`config.mk`:
```
export PLATFORM = ihp-sg13g2
export DESIGN_NAME = apb_gpio_dbint
export DESIGN_NICKNAME = d
export VERILOG_FILES = /design/src/rtl/apb_gpio_dbint.sv
export SDC_FILE = /design/constraint.sdc
export NUM_CORES = 1
export LEC_CHECK = 0
export ABC_AREA = 1
export BUFFER_PORTS_ARGS = -buffer_cell sg13g2_buf_2
export CAP_MARGIN = 20
export CORE_UTILIZATION = 40
export CTS_BUF_LIST = sg13g2_buf_16
export DETAILED_ROUTE_END_ITERATION = 12
export SYNTH_ARGS = -nofsm -noshare
export SYNTH_HDL_FRONTEND = slang
export SYNTH_SLANG_ARGS = --single-unit
export TNS_END_PERCENT = 5
```
`constraint.sdc`:
```
create_clock -name PCLK -period 8.16 [get_ports PCLK]
set_clock_uncertainty 0.15 [all_clocks]
set_input_delay 0.816 -clock PCLK [delete_from_list [all_inputs] [get_ports PCLK]]
set_output_delay 0.816 -clock PCLK [all_outputs]
set_load 0.02 [all_outputs]
```
`src/rtl/apb_gpio_dbint.sv`:
```
// apb_gpio_dbint: APB3 GPIO with per-pin sync, shared-threshold debounce and sticky W1C interrupts
module apb_gpio_dbint #(
    parameter int IO_NUM = 8,
    parameter int DB_W = 8,
    parameter logic [DB_W-1:0] DB_RESET = '0
) (
    input  logic              PCLK,
    input  logic              PRESET,
    input  logic              PSEL,
    input  logic              PENABLE,
    input  logic              PWRITE,
    input  logic [7:0]        PADDR,
    input  logic [31:0]       PWDATA,
    output logic [31:0]       PRDATA,
    output logic              PREADY,
    output logic              PSLVERR,
    input  logic [IO_NUM-1:0] GPIO_IN,
    output logic [IO_NUM-1:0] GPIO_OUT,
    output logic [IO_NUM-1:0] GPIO_OE,
    output logic [IO_NUM-1:0] INT,
    output logic              INT_OR
);
    logic [5:0]        idx;
    logic              acc, err, wr;
    logic [IO_NUM-1:0] data_out, oe, int_en, int_edge, int_pol, int_both, int_stat;
    logic [IO_NUM-1:0] sync1, sync2, stable, prev;
    logic [IO_NUM-1:0] rise, fall, edge_ev, level_ev, ev, w1c, stat_next;
    logic [DB_W-1:0]   debounce;
    logic [31:0]       rd;
    logic              int_or_q;
    logic              unused_ok;

    assign idx = PADDR[7:2];
    assign acc = PSEL & PENABLE;
    assign err = acc & ((idx > 6'd8) | (PWRITE & (idx == 6'd0)));
    assign wr = acc & PWRITE & ~err;
    assign PSLVERR = err;
    assign PREADY = 1'b1;
    assign unused_ok = ^{PADDR[1:0], PWDATA};

    always_comb begin
        rd = '0;
        case (idx)
            6'd0: rd = 32'(stable);
            6'd1: rd = 32'(data_out);
            6'd2: rd = 32'(oe);
            6'd3: rd = 32'(int_en);
            6'd4: rd = 32'(int_edge);
            6'd5: rd = 32'(int_pol);
            6'd6: rd = 32'(int_both);
            6'd7: rd = 32'(int_stat);
            6'd8: rd = 32'(debounce);
            default: rd = '0;
        endcase
    end
    assign PRDATA = PSEL ? rd : '0;

    always_ff @(posedge PCLK or posedge PRESET) begin
        if (PRESET) begin
            data_out <= '0;
            oe       <= '0;
            int_en   <= '0;
            int_edge <= '0;
            int_pol  <= '0;
            int_both <= '0;
            debounce <= DB_RESET;
        end else if (wr) begin
            case (idx)
                6'd1: data_out <= PWDATA[IO_NUM-1:0];
                6'd2: oe       <= PWDATA[IO_NUM-1:0];
                6'd3: int_en   <= PWDATA[IO_NUM-1:0];
                6'd4: int_edge <= PWDATA[IO_NUM-1:0];
                6'd5: int_pol  <= PWDATA[IO_NUM-1:0];
                6'd6: int_both <= PWDATA[IO_NUM-1:0];
                6'd8: debounce <= PWDATA[DB_W-1:0];
                default: ;
            endcase
        end
    end

    always_ff @(posedge PCLK or posedge PRESET) begin
        if (PRESET) begin
            sync1 <= '0;
            sync2 <= '0;
        end else begin
            sync1 <= GPIO_IN;
            sync2 <= sync1;
        end
    end

    // >= rather than == so lowering DEBOUNCE mid-count commits on the next mismatch
    for (genvar i = 0; i < IO_NUM; i++) begin : g_db
        logic [DB_W-1:0] cnt;
        logic            st;
        always_ff @(posedge PCLK or posedge PRESET) begin
            if (PRESET) begin
                cnt <= '0;
                st  <= 1'b0;
            end else if (debounce == '0) begin
                cnt <= '0;
                st  <= sync2[i];
            end else if (sync2[i] == st) begin
                cnt <= '0;
            end else if (cnt >= debounce - DB_W'(1)) begin
                cnt <= '0;
                st  <= sync2[i];
            end else begin
                cnt <= cnt + DB_W'(1);
            end
        end
        assign stable[i] = st;
    end

    assign rise = stable & ~prev;
    assign fall = ~stable & prev;
    assign edge_ev = (int_both & (rise | fall)) | (~int_both & ((int_pol & rise) | (~int_pol & fall)));
    assign level_ev = (int_pol & stable) | (~int_pol & ~stable);
    assign ev = (int_edge & edge_ev) | (~int_edge & level_ev);
    assign w1c = (wr && idx == 6'd7) ? PWDATA[IO_NUM-1:0] : '0;
    assign stat_next = (int_stat & ~w1c) | (ev & int_en);

    always_ff @(posedge PCLK or posedge PRESET) begin
        if (PRESET) begin
            prev     <= '0;
            int_stat <= '0;
            int_or_q <= 1'b0;
        end else begin
            prev     <= stable;
            int_stat <= stat_next;
            int_or_q <= |stat_next;
        end
    end

    assign GPIO_OUT = data_out;
    assign GPIO_OE = oe;
    assign INT = int_stat;
    assign INT_OR = int_or_q;
endmodule

```
# Word level (Yosys, flattened, before mapping)

Cells that the tools add are included.

Output and inout bits: 59
Register bits: 161
Logic and storage cells: 179

Equal/unequal tests: 24
Multiplexer cells: 51
Bitwise logic cells: 31
Reductions and logical operators: 27
Magnitude comparators: 9
$add $sub $neg: 9

Operators by type and width:

| operator            | count |
|---|---|
| $mux 8              | 25 |
| $and 8x8->8         | 12 |
| $pmux 8 s9          | 1 |
| $add 8x1->8 const B | 8 |
| $ge 8x8->1          | 8 |
| $not 8->8           | 6 |
| $or 8x8->8          | 6 |
| $mux 32             | 1 |
| $reduce_and 2->1    | 15 |
| $eq 6x3->1 const B  | 4 |
| $mux 1              | 24 |
| $reduce_bool 2->1   | 8 |
| $eq 6x2->1 const B  | 2 |
| $ne 2x1->1 const B  | 5 |
| $eq 1x1->1          | 8 |
| $logic_not 8->1     | 1 |
| $reduce_or 8->1     | 1 |
| $sub 8x1->8 const B | 1 |
| $eq 6x1->1 const B  | 1 |
| $eq 6x4->1 const B  | 1 |
| $gt 6x4->1 const B  | 1 |
| $logic_not 6->1     | 1 |
| $ne 2x2->1 const B  | 3 |
| $and 1x1->1         | 5 |
| 3 further kinds     | 3 |

# Depth between registers and ports, before layout

Gate-level depths: netlist of run 1.

Word-level depth: 12
Depth in mapped cells: 17
Mapped depth without buffers: 15

# Worst setup path before layout of run 1

Ideal clock, no wire load.

Kind: input-to-output
Start: input port PADDR[7]
End: output port PRDATA[3]
Stages: 9
Arrival: 1733 ps
Path slack: 5461 ps
Path through: nor2_1 > nand3_1 > buf_1 > nor2_2 > buf_1 > a22oi_1 > nand2_1 > a221oi_1 > a21oi_1

Cells in the longest elaborated chain, start to end: 3
Elaborated cells between the ends (all ways): 11
Those cells by class: 8 x eq/ne; 2 x mux; 1 x reduce/logical

RTL lines:

| element                            | RTL line | RTL |
|---|---|---|
| start, declared                    | 12       | `input logic [7:0] PADDR,` |
| $eq 6x4->1 (tied with other cells) | 43       | `case (idx)` |
| $pmux 8 s9 (*)                     | 43       |  |
| $mux 32 (*)                        | 56       | `assign PRDATA = PSEL ? rd : '0;` |
| end, declared                      | 14       | `output logic [31:0] PRDATA,` |

Mark *: on every way between the ends. The rest lies on a longest branch, timed or not.

# Final worst setup path of run 1

Start: input port PADDR[7]
End: output port PRDATA[7]

The elaborated chain is that of the path after synthesis.

==> results of run 1 <==
==> metrics by stage <==
step	power, mW	cell area, um2	hold WS [ns]	setup slack (ns)
floorplan	1.25	15800	0.0336	4.25
global placement	1.27	16100	0.0343	4.99
detailed placement	1.27	16100	0.0342	4.92
CTS	2.45	18300	0.0387	4.91
global route	2.50	18300	0.0400	4.74
finish	2.44	18300	0.0387	4.87
==> logic make-up after synthesis <==
| kind of cell | share of synthesized area (%) |
|---|---|
| flops | 50.3 |
| simple gates | 25.5 |
| xor+xnor | 5.37 |
| compound gates | 10.2 |
| other cells | 0.0926 |
| buf+inv | 8.52 |
==> worst paths after layout <==
kind / to / startpoint / slack, ns
worst max-delay path: PRDATA[7] / PADDR[7] / 4.87
worst min register to register: sync2[6] / sync1[6] / 0.04
worst min-delay path: sync2[6] / sync1[6] / 0.04
worst max register to register: g_db[0].cnt[7] / debounce[1] / 5.71
max in group asynchronous: debounce[0] / PRESET / 5.73
min in group asynchronous: g_db[0].cnt[3] / PRESET / 0.77
==> where the power goes <==
part / switching (mW) / internal [mW]
Clock: 0.304 / 0.869
Combinational: 0.0919 / 0.0380
Sequential: 0.0231 / 1.11
==> worst register-to-register path, delay by kind of cell, from the launching register on <==
kind | cells | stage delay (ns)
buffers and inverters | 3 | 0.54
flip-flops | 1 | 0.23
AND/OR/NAND/NOR | 10 | 1.40
==> cell usage after synthesis (all sizes together) <==
| cell type | instances |
|---|---|
| nand4 | 11 |
| nand2 | 252 |
| and3 | 1 |
| a22oi | 25 |
| o21ai | 86 |
| nor4 | 2 |
| and2 | 3 |
| xor2 | 8 |
| and4 | 2 |
| nand2b | 11 |
| xnor2 | 50 |
| a21oi | 49 |
| inv | 112 |
| nor2 | 129 |
| nor3 | 13 |
| tiehi | 1 |
| nand3b | 4 |
| nor2b | 10 |
| a221oi | 7 |
| nand3 | 37 |
| buf | 60 |
| dfrbpq | 161 |
| tielo | 1 |
==> cell type report <==
| type | instances | area, um2 | share of cell area [%] |
|---|---|---|---|
| multi-input combinational | 700 | 6440 | 35.2 |
| clock buffer | 49 | 2220 | 12.1 |
| inverter | 112 | 619 | 3.38 |
| clock inverter | 1 | 5.44 | 0.0297 |
| timing repair buffer | 116 | 951 | 5.19 |
| tie | 25 | 181 | 0.991 |
| sequential | 161 | 7890 | 43.1 |
==> layer usage <==
| layer | vias to the layer above | share of wire, % |
|---|---|---|
| Metal1 | 3663 | - |
| Metal2 | 3107 | 53 |
| Metal3 | 112 | 44 |
| Metal4 | 0 | 2.4 |
| Metal5 | - | 0 |
==> Flow_metrics.wiki, run 1 <==
{| class="wikitable"
! Metric !! Value
|-
| Status || finished, violations left
|-
| Violations in the final reports || fanout limit
|-
| Number of fill cells in the layout || 2324
|-
| Effective utilization at floorplan || 40.4%
|-
| Global-route wire length before repair || 44500 um
|-
| Layout cell share with drive strength beyond 1 || 17.4%
|-
| Number of iterations in the first detailed-routing pass || 4
|-
| Post-placement cell count || around 1100
|-
| Metal4 wirelength from detailed routing || 704 um
|-
| Setup crit end kind || primary output
|-
| Type of the worst setup path || primary input to primary output
|-
| Metal4 routing resource usage after global routing || less than 1%
|-
| Detailed-placement wirelength estimate || about 22000 um
|-
| Layout overhead on the synthesized area || 16.8%
|-
| Post-CTS Repair Setup Buffers || 0
|-
| Port buffer count || 60
|-
| Synth Warn # || 1
|-
| Sink count of the clock tree || 161
|-
| Residual DRC || 0
|-
| Hold Path Stages || 0
|-
| Largest voltage drop on the vdd net || 1.64 mV
|-
| Most frequent CP cell || sg13g2_nor2_1
|-
| Count of nets left with antenna violations after detail routing || 0
|-
| Per-instance average area after synthesis || 15.1 um2
|-
| Path category of the worst min-delay check || flip-flop to flip-flop
|-
| Count of state elements after synthesis || 161
|-
| Remaining max-slew budget at the tightest pin || between 70% and 80%
|-
| Share of the yosys chip area belonging to registers || 50.3%
|-
| Routed vias/inst || slightly below 6
|-
| Metal2 usage in global routing || between 10% and 20%
|-
| Critical path arrival || 2.33 ns
|-
| Number of endpoints with negative hold slack in the final report || 0
|-
| Level count of the clock H-tree || 5
|-
| CP cell instances || buf_2 > nor2_1 > nand3_1 > nor2b_1 > inv_1 > nor2_1 > nor4_1 > nor2_1 > buf_2
|-
| # Taps || 0
|-
| Unrepaired setup endpoints after global routing || no
|-
| Layer with the highest usage after global routing || Metal2
|-
| Final total negative setup slack || 0 ns
|-
| CTS Hold Bufs || 0
|-
| CTS Buffer Depth || 3
|-
| Number of standard cells in the layout, taps in and fillers out || 1164
|-
| CP top delay family || simple AND/OR/NAND/NOR gates
|-
| Leading cell type in the layout, fill and taps excluded || sg13g2_nand2_1
|-
| Pin count of the biggest net entering global routing || 17
|-
| Total Wirelength || 28900 um
|-
| Max capacitance violation total || 0
|-
| Number of diodes || 0
|-
| Total stage count of the critical path || 9
|-
| Vias || 6882
|-
| Total clock buffers created by CTS || 49
|-
| Total count of max-transition violations in the final report || 0
|-
| Buffer and inverter count on the worst path || 3
|-
| Routability-driven placement congestion ratio || 0.475
|-
| Layout net count || 1218
|-
| Global-route Metal3 utilization || between 10% and 20%
|-
| Row Count || 52
|-
| Average wire per cell in the routed design || 24.8 um
|-
| Final number of setup-violating endpoints || 0
|-
| Netlist Area Pre-Place || approximately 0.016 mm2
|-
| Maximum single-stage delay on the critical path || 0.45 ns
|-
| Element type at the critical path start || primary input
|-
| Number of distinct library cell variants in the gate-level netlist after synthesis || 31
|-
| Highest clock rate || 304 MHz
|-
| Power density over the cells || 133 mW/mm2
|-
| Die outline height || 233 um
|-
| Worst r2r path cells || 13
|-
| Fraction of synthesized cell area taken by the top area cell type || about half
|-
| Total die area || approximately 0.054 mm2
|-
| Fraction of the cycle the final worst path needs || 40.3%
|-
| Final critical-path required period || 3.29 ns
|-
| Pins over their fanout limit || 1
|-
| Total track usage || 7.02%
|-
| Required time of the critical path || 7.19 ns
|-
| Number of violations reported at the end of detailed-routing iteration 0 || between 200 and 300
|-
| Source-to-sink clock delay at the later pin of the worst-skew pair || 0.29 ns
|-
| Pin slew with the least headroom to its limit || 0.549 ns
|-
| Static Leakage || 1380 nW
|-
| Final core occ || 47.2%
|-
| Standard cell with the maximum stage delay on the critical path || sg13g2_nor2b_1
|-
| Register name with the most flops || g_db.cnt
|-
| Synth Instances || between 1000 and 1500
|-
| Core Region || 0.0388 mm2
|-
| Clock transition at path regs || approximately 0.02 ns
|-
| Clock tree from TritonCTS || built
|-
| Die width || 233 um
|-
| Peak fanout along the critical path || 8
|-
| Number of global-route vias before repair || 6726
|-
| Wire length the detailed router placed on Metal2 || ~15000 um
|-
| Amount of wire on Metal3 after detailed routing || 12800 um
|-
| Initial antenna violation count || 0
|-
| Top cells by area in the synthesized netlist || sg13g2_dfrbpq_1, sg13g2_nand2_1, sg13g2_o21ai_1
|-
| Remaining global-route overflow || 0
|-
| Cell accounting for the most synthesized area || sg13g2_dfrbpq_1
|-
| Max reg flops || 64
|-
| Clk Tree Root Cell || sg13g2_buf_16
|-
| Number of primary I/O pins || 112
|-
| Leading cell types in the layout, fill and taps excluded || sg13g2_nand2_1, sg13g2_dfrbpq_1, sg13g2_inv_1
|-
| Resize count post-CTS || 0
|}
No activity file was read; power rests on OpenSTA's default activity.
==> inputs of run 2 (changes only) <==
clock period = 3.4 ns   (was 8.16 ns; I/O delays follow)
==> run 2 against run 1 <==
  * The run still ends with fanout limit unresolved
  * Final area is 0.73% higher
  * Sequential power is 140% higher
  * First-iteration DRC count is 38% higher
  * Flip-flop and latch count stayed put
  * Combinational power is 150% higher
  * Critical endpoint is now g_db[2].cnt[4]
  * Largest power group unchanged
==> Flow_metrics.wiki, run 2 (synthesized netlist as in run 1, its figures left out) <==
{| class="wikitable"
! Metric !! Value
|-
| Global-route wire length before repair || 45600 um
|-
| Initial antenna violation count || 0
|-
| Sink count of the clock tree || 161
|-
| Element type at the critical path start || flip-flop
|-
| Vias || 6940
|-
| Die outline height || 233 um
|-
| Instance area at placement || approximately 0.016 mm2
|-
| Fin area || 0.0184 mm2
|-
| Max capacitance violation total || 0
|-
| Pins over their fanout limit || 1
|-
| Type of the worst setup path || flip-flop to flip-flop
|-
| Fraction of the cycle the final worst path needs || about two thirds
|-
| Power density over the cells || 319 mW/mm2
|-
| Largest voltage drop on the vdd net || 4.47 mV
|-
| Average wire per cell in the routed design || roughly 25 um
|-
| Number of endpoints with negative hold slack in the final report || 0
|-
| Number of diodes || 0
|-
| Metal4 wirelength from detailed routing || 1020 um
|-
| Die width || 233 um
|-
| Peak fanout along the critical path || 8
|-
| Final critical-path required period || 2.26 ns
|-
| Pin count of the biggest net entering global routing || 17
|-
| Post-CTS Repair Setup Buffers || 0
|-
| Clock tree from TritonCTS || built
|-
| CTS Buffer Depth || 3
|-
| Detailed-placement wirelength estimate || ~22000 um
|-
| Total die area || 0.0543 mm2
|-
| Level count of the clock H-tree || 5
|-
| Routability-driven placement congestion ratio || 0.475
|-
| Register name with the most flops || g_db.cnt
|-
| # Taps || 0
|-
| Violations in the final reports || fanout limit
|-
| Final number of setup-violating endpoints || 0
|-
| Highest clock rate || 442 MHz
|-
| Count of nets left with antenna violations after detail routing || 0
|-
| Effective utilization at floorplan || between 40% and 50%
|-
| Number of primary I/O pins || between 100 and 150
|-
| Static Leakage || 1380 nW
|-
| Layout cell share with drive strength beyond 1 || between 10% and 20%
|-
| Number of global-route vias before repair || 6923
|-
| Wire length the detailed router placed on Metal2 || 15300 um
|-
| Total count of max-transition violations in the final report || 0
|-
| Remaining global-route overflow || 0
|-
| Unrepaired setup endpoints after global routing || no
|-
| Leading cell types in the layout, fill and taps excluded || sg13g2_nand2_1, sg13g2_dfrbpq_1, sg13g2_inv_1
|-
| Path category of the worst min-delay check || flip-flop to flip-flop
|-
| Number of violations reported at the end of detailed-routing iteration 0 || 380
|-
| Clock transition at path regs || 0.02 ns
|-
| Routed vias/inst || ~5.9
|-
| Critical path arrival || 2.25 ns
|-
| Final total negative setup slack || 0 ns
|-
| Residual DRC || 0
|-
| Layout overhead on the synthesized area || 17.6%
|-
| Number of iterations in the first detailed-routing pass || 5
|-
| Max reg flops || 64
|-
| Clk Tree Root Cell || sg13g2_buf_16
|-
| Total Wirelength || between 20000 and 30000 um
|-
| Source-to-sink clock delay at the later pin of the worst-skew pair || 0.29 ns
|-
| Setup crit end kind || flip-flop
|-
| Amount of wire on Metal3 after detailed routing || 12900 um
|-
| Port buffer count || 60
|-
| Pin slew with the least headroom to its limit || 0.497 ns
|-
| Leading cell type in the layout, fill and taps excluded || sg13g2_nand2_1
|-
| Status || finished, violations left
|-
| Layout net count || between 1000 and 1500
|-
| Remaining max-slew budget at the tightest pin || 80.2%
|-
| Resize count post-CTS || 0
|-
| Total track usage || 7.15%
|-
| Required time of the critical path || 3.39 ns
|-
| Total clock buffers created by CTS || 49
|-
| Core Region || 0.0388 mm2
|-
| Row Count || 52
|}
-- run 2: changes by cell type in the layout (fill, tap and decap cells not counted) --
| cell | delta |
|---|---|
| sg13g2_inv_1 | -1 |
| sg13g2_inv_2 | +1 |
| sg13g2_dlygate4sd3_1 | +8 |
| sg13g2_buf_1 | -1 |
| sg13g2_buf_2 | +1 |
-- run 2: final cells by class --
| type | instances | area, um2 |
|---|---|---|
| multi-input combinational | 700 | 6440 |
| clock inverter | 1 | 5.44 |
| clock buffer | 49 | 2220 |
| fill | 2271 | 20300 |
| tie | 25 | 181 |
| sequential | 161 | 7890 |
| inverter | 112 | 621 |
| timing repair buffer | 124 | 1080 |
-- run 2: what timing repair did --
item | CTS | global route
endpoints found under the setup margin | 0 | 0
hold buffers | 8 | 0
endpoints found under the hold margin | 8 | 0
-- run 2: stage by stage --
stage	std cells	hold slack, ns	setup WS [ns]	utilization, %	power (mW)
final	1172	0.0384	1.14	47.6	5.88
after global routing	1172	0.0424	0.859	47.6	6.03
after CTS	1172	0.0365	1.10	47.6	5.90
after detailed placement	1114	0.0342	1.14	41.5	3.06
after global placement	1114	0.0341	1.17	41.5	3.05
after floorplan	1058	0.0336	1.31	-	2.99
-- run 2: worst paths after layout --
kind,from,end,slack (ns),cells past startpoint
worst max-delay path,debounce[1],g_db[2].cnt[4],1.14,16
worst min-delay path,sync1[5],sync2[5],0.04,0
worst max register to register,debounce[1],g_db[2].cnt[4],1.14,16
min in group asynchronous,PRESET,sync1[6],0.19,2
worst min register to register,sync1[5],sync2[5],0.04,0
max in group asynchronous,PRESET,GPIO_OUT[3],2.01,6
-- run 2: per-layer routing --
layer,up-vias,part of all wire [%],track usage [%]
Metal2,3118,52,17.4
Metal3,149,44,11.6
Metal5,-,0.12,0
Metal1,3671,-,-
Metal4,2,3.5,0.161
-- run 2: critical path, cell delays in order, from the launching register on --
cell             delay, ns
sg13g2_dfrbpq_1       0.23
sg13g2_nor2_2         0.07
sg13g2_buf_1          0.17
sg13g2_nand2_1        0.08
sg13g2_nand2_1        0.05
sg13g2_nand2_2        0.10
sg13g2_buf_1          0.15
sg13g2_buf_1          0.18
sg13g2_a21oi_1        0.10
sg13g2_nand2_1        0.06
sg13g2_nand2_1        0.04
sg13g2_nand2_1        0.05
sg13g2_nand2_1        0.05
sg13g2_nand2_1        0.07
sg13g2_nand2_2        0.05
sg13g2_nand3_1        0.40
sg13g2_nor2_2         0.11
-- run 2: where the power goes --
group	internal, mW	switching, mW
Clock	2.09	0.752
Combinational	0.0963	0.223
Sequential	2.67	0.0543
==> inputs of run 3 (changes only) <==
ABC_AREA = 0   (was 1)
clock period = 2.35 ns   (was 3.4 ns; I/O delays follow)
==> run 3 against run 2 <==
  * The flow still finishes with violations (fanout limit)
  * Routed wire length increased by 13%
  * Total power up 55%
  * First-iteration DRC count grew 8.2%
  * Hold slack got worse by 0.015 ns
  * Fmax grew 7.1%
  * Synthesized area increased by 4.4%
  * Clock power grew 45%
  * Setup slack worse by 0.90 ns
  * Sequential power up 56%
  * Combinational power grew 130%
  * Utilization up 0.16 points
  * Critical endpoint is now g_db[3].cnt[5]
==> Flow_metrics.wiki, run 3 <==
{| class="wikitable"
! Metric !! Value
|-
| Status || finished, violations left
|-
| Violations in the final reports || fanout limit
|-
| Synth Warn # || 1
|-
| Detailed-placement wirelength estimate || 24900 um
|-
| CTS Buffer Depth || 3
|-
| Netlist Area Pre-Place || 0.0164 mm2
|-
| Number of global-route vias before repair || 7647
|-
| Vias || 7542
|-
| Final total negative setup slack || 0 ns
|-
| Leading cell types in the layout, fill and taps excluded || sg13g2_dfrbpq_1, sg13g2_o21ai_1, sg13g2_nand2_1
|-
| Total clock buffers created by CTS || 49
|-
| Peak fanout along the critical path || 8
|-
| Number of diodes || 0
|-
| Average wire per cell in the routed design || between 20 and 30 um
|-
| Required time of the critical path || roughly 2.4 ns
|-
| Remaining global-route overflow || 0
|-
| Maximum single-stage delay on the critical path || 0.26 ns
|-
| Final number of setup-violating endpoints || 0
|-
| Reg2reg end || g_db[3].cnt[5]
|-
| Clock transition at path regs || approximately 0.02 ns
|-
| Die outline height || 237 um
|-
| Path category of the worst min-delay check || primary input to flip-flop
|-
| Cell accounting for the most synthesized area || sg13g2_dfrbpq_1
|-
| Static Leakage || 1440 nW
|-
| # Taps || 0
|-
| Routed vias/inst || ~6.5
|-
| Initial antenna violation count || 0
|-
| Pin count of the biggest net entering global routing || 17
|-
| Top cells by area in the synthesized netlist || sg13g2_dfrbpq_1, sg13g2_o21ai_1, sg13g2_nand2_1
|-
| Row Count || 53
|-
| Standard cell with the maximum stage delay on the critical path || sg13g2_dfrbpq_1
|-
| Count leader, synth || sg13g2_dfrbpq_1
|-
| Sink count of the clock tree || 161
|-
| Final critical-path required period || 2.11 ns
|-
| Top flip-flop cell by instance count after synthesis || sg13g2_dfrbpq_1
|-
| Source-to-sink clock delay at the later pin of the worst-skew pair || 0.29 ns
|-
| Die width || 237 um
|-
| Resize count post-CTS || 0
|-
| Power density over the cells || 472 mW/mm2
|-
| Critical path arrival || 2.11 ns
|-
| Pin slew with the least headroom to its limit || between 0.4 and 0.5 ns
|-
| CP top delay family || simple AND/OR/NAND/NOR gates
|-
| Fraction of the cycle the final worst path needs || approximately 90%
|-
| CP cell instances || or4_1 > nor3_1 > buf_2 > buf_1 > nand3_1 > o21ai_1 > a21oi_1 > a221oi_1 > buf_1 > nor3_1
|-
| Largest voltage drop on the vdd net || 10.5 mV
|-
| Clock tree from TritonCTS || built
|-
| Layout cell share with drive strength beyond 1 || 10.5%
|-
| Max capacitance violation total || 0
|-
| Total Wirelength || 33000 um
|-
| Worst r2r path cells || 10
|-
| Core Region || 0.0404 mm2
|-
| Share of total power consumed by net switching || between 10% and 20%
|-
| Register-to-Register Setup Slack || 0.24 ns
|-
| Port buffer count || 60
|-
| Total track usage || 7.80%
|-
| Synth cell count leaders || sg13g2_dfrbpq_1, sg13g2_o21ai_1, sg13g2_nand2_1, sg13g2_buf_1, sg13g2_inv_1
|-
| Effective utilization at floorplan || 40.5%
|-
| Share of the yosys chip area belonging to registers || between 40% and 50%
|-
| Total count of max-transition violations in the final report || 0
|-
| Clock share of power || 45.2%
|-
| Sw power || 1.72 mW
|-
| Number of primary I/O pins || 112
|-
| Reg-to-reg critical path startpoint || debounce[1]
|-
| Routability-driven placement congestion ratio || 0.474
|-
| Number of endpoints with negative hold slack in the final report || 0
|-
| Count of state elements after synthesis || ~160
|-
| Leading cell type in the layout, fill and taps excluded || sg13g2_dfrbpq_1
|-
| Unrepaired setup endpoints after global routing || no
|-
| Type of the worst setup path || flip-flop to flip-flop
|-
| Launch instance of the worst min-delay path || PWDATA[1]
|-
| Layout overhead on the synthesized area || 17.8%
|-
| Synth Instances || 1033
|-
| Highest clock rate || 474 MHz
|-
| Hold Path Stages || 2
|-
| Crit path from || debounce[1]
|-
| Total die area || 0.0563 mm2
|-
| Pins over their fanout limit || 1
|-
| Number of fill cells in the layout || roughly 2400
|-
| Relative contribution of combinational cells to total power || roughly 8.0%
|-
| Fraction of synthesized cell area taken by the top area cell type || approximately half
|-
| Setup crit end kind || flip-flop
|-
| Total stage count of the critical path || 10
|-
| Count of nets left with antenna violations after detail routing || 0
|-
| Worst slack on hold paths || ~0.023 ns
|-
| Pint || ~7.4 mW
|-
| Number of iterations in the first detailed-routing pass || 4
|-
| Number of violations reported at the end of detailed-routing iteration 0 || 411
|-
| Global-route wire length before repair || 51700 um
|-
| Endpoint of the worst hold-timing path || debounce[1]
|-
| Register name with the most flops || g_db.cnt
|-
| Per-instance average area after synthesis || roughly 16 um2
|-
| Number of distinct library cell variants in the gate-level netlist after synthesis || 33
|-
| Residual DRC || 0
|-
| Proportion of power drawn by flip-flops and latches || 46.8%
|-
| Layout net count || 1221
|-
| Level count of the clock H-tree || 5
|-
| Element type at the critical path start || flip-flop
|-
| Buffer and inverter count on the worst path || 3
|-
| Clk Tree Root Cell || sg13g2_buf_16
|-
| Remaining max-slew budget at the tightest pin || about four fifths
|-
| Max reg flops || 64
|}
-- run 3: through the flow --
step / utilization [%] / area (um2) / power (mW) / worst slack (ns) / std cells
finish: 47.7 / 19300 / 9.10 / 0.239 / 1167
global route: 47.7 / 19300 / 9.38 / 0.0521 / 1167
CTS: 47.6 / 19200 / 9.13 / 0.213 / 1164
detailed placement: 41.7 / 16800 / 5.00 / 0.232 / 1104
global placement: 41.7 / 16800 / 4.98 / 0.241 / 1104
floorplan: - / 16500 / 4.79 / 0.361 / 1056
-- run 3: cells by family after synthesis --
kind of cell | share of synthesized area [%]
muxes | 4.00
and+or+nand+nor | 20.1
DFF | 48.2
buffers and inverters | 7.28
xor gates and xnor gates | 6.30
AOI/OAI and AO/OA | 14.1
other | 0.0887
-- run 3: final cells by class --
class                      count  area (um2)  share of cell area, %
clock inverter                 1        5.44                 0.0282
timing repair buffer         164        1420                   7.34
tie                           25         181                  0.941
multi-input combinational    714        7270                   37.7
inverter                      53         290                   1.51
sequential                   161        7890                   40.9
clock buffer                  49        2220                   11.5
-- run 3: power by group through the flow --
stage	clock, mW	combinational, mW	sequential, mW
after floorplan	0	0.572	4.21
after global placement	0	0.696	4.28
after detailed placement	0	0.708	4.29
after CTS	4.14	0.724	4.27
after global routing	4.27	0.808	4.30
final	4.11	0.728	4.26
-- run 3: worst max-delay path by stage --
stage / endpoint
after detailed placement: g_db[4].cnt[4]
after global placement: g_db[6].st
final: g_db[3].cnt[5]
after global routing: g_db[3].cnt[5]
after floorplan: GPIO_OE[0]
after CTS: g_db[4].cnt[4]
-- run 3: layer usage --
layer / up-vias / wire, um / GRT usage [%]
Metal1: 3901 / - / -
Metal2: 3439 / 17700 / 19.3
Metal3: 202 / 14300 / 12.4
Metal4: 0 / 1060 / 0.255
Metal5: - / 0 / 0
-- run 3: worst reg2reg max path: stages (launching register included) --
cell and delay (ns):
sg13g2_dfrbpq_1 0.26, sg13g2_or4_1 0.24, sg13g2_nor3_1 0.25, sg13g2_buf_2 0.21, sg13g2_buf_1 0.11, sg13g2_nand3_1 0.09
sg13g2_o21ai_1 0.06, sg13g2_a21oi_1 0.05, sg13g2_a221oi_1 0.24, sg13g2_buf_1 0.22, sg13g2_nor3_1 0.08
-- run 3: timing repair --
| item | 4_1_cts | 5_1_grt |
|---|---|---|
| endpoints found under the hold margin | 10 | 1 |
| hold buffers | 10 | 1 |
| setup endpoints to repair | 0 | 1 |
| setup buffers | 0 | 2 |
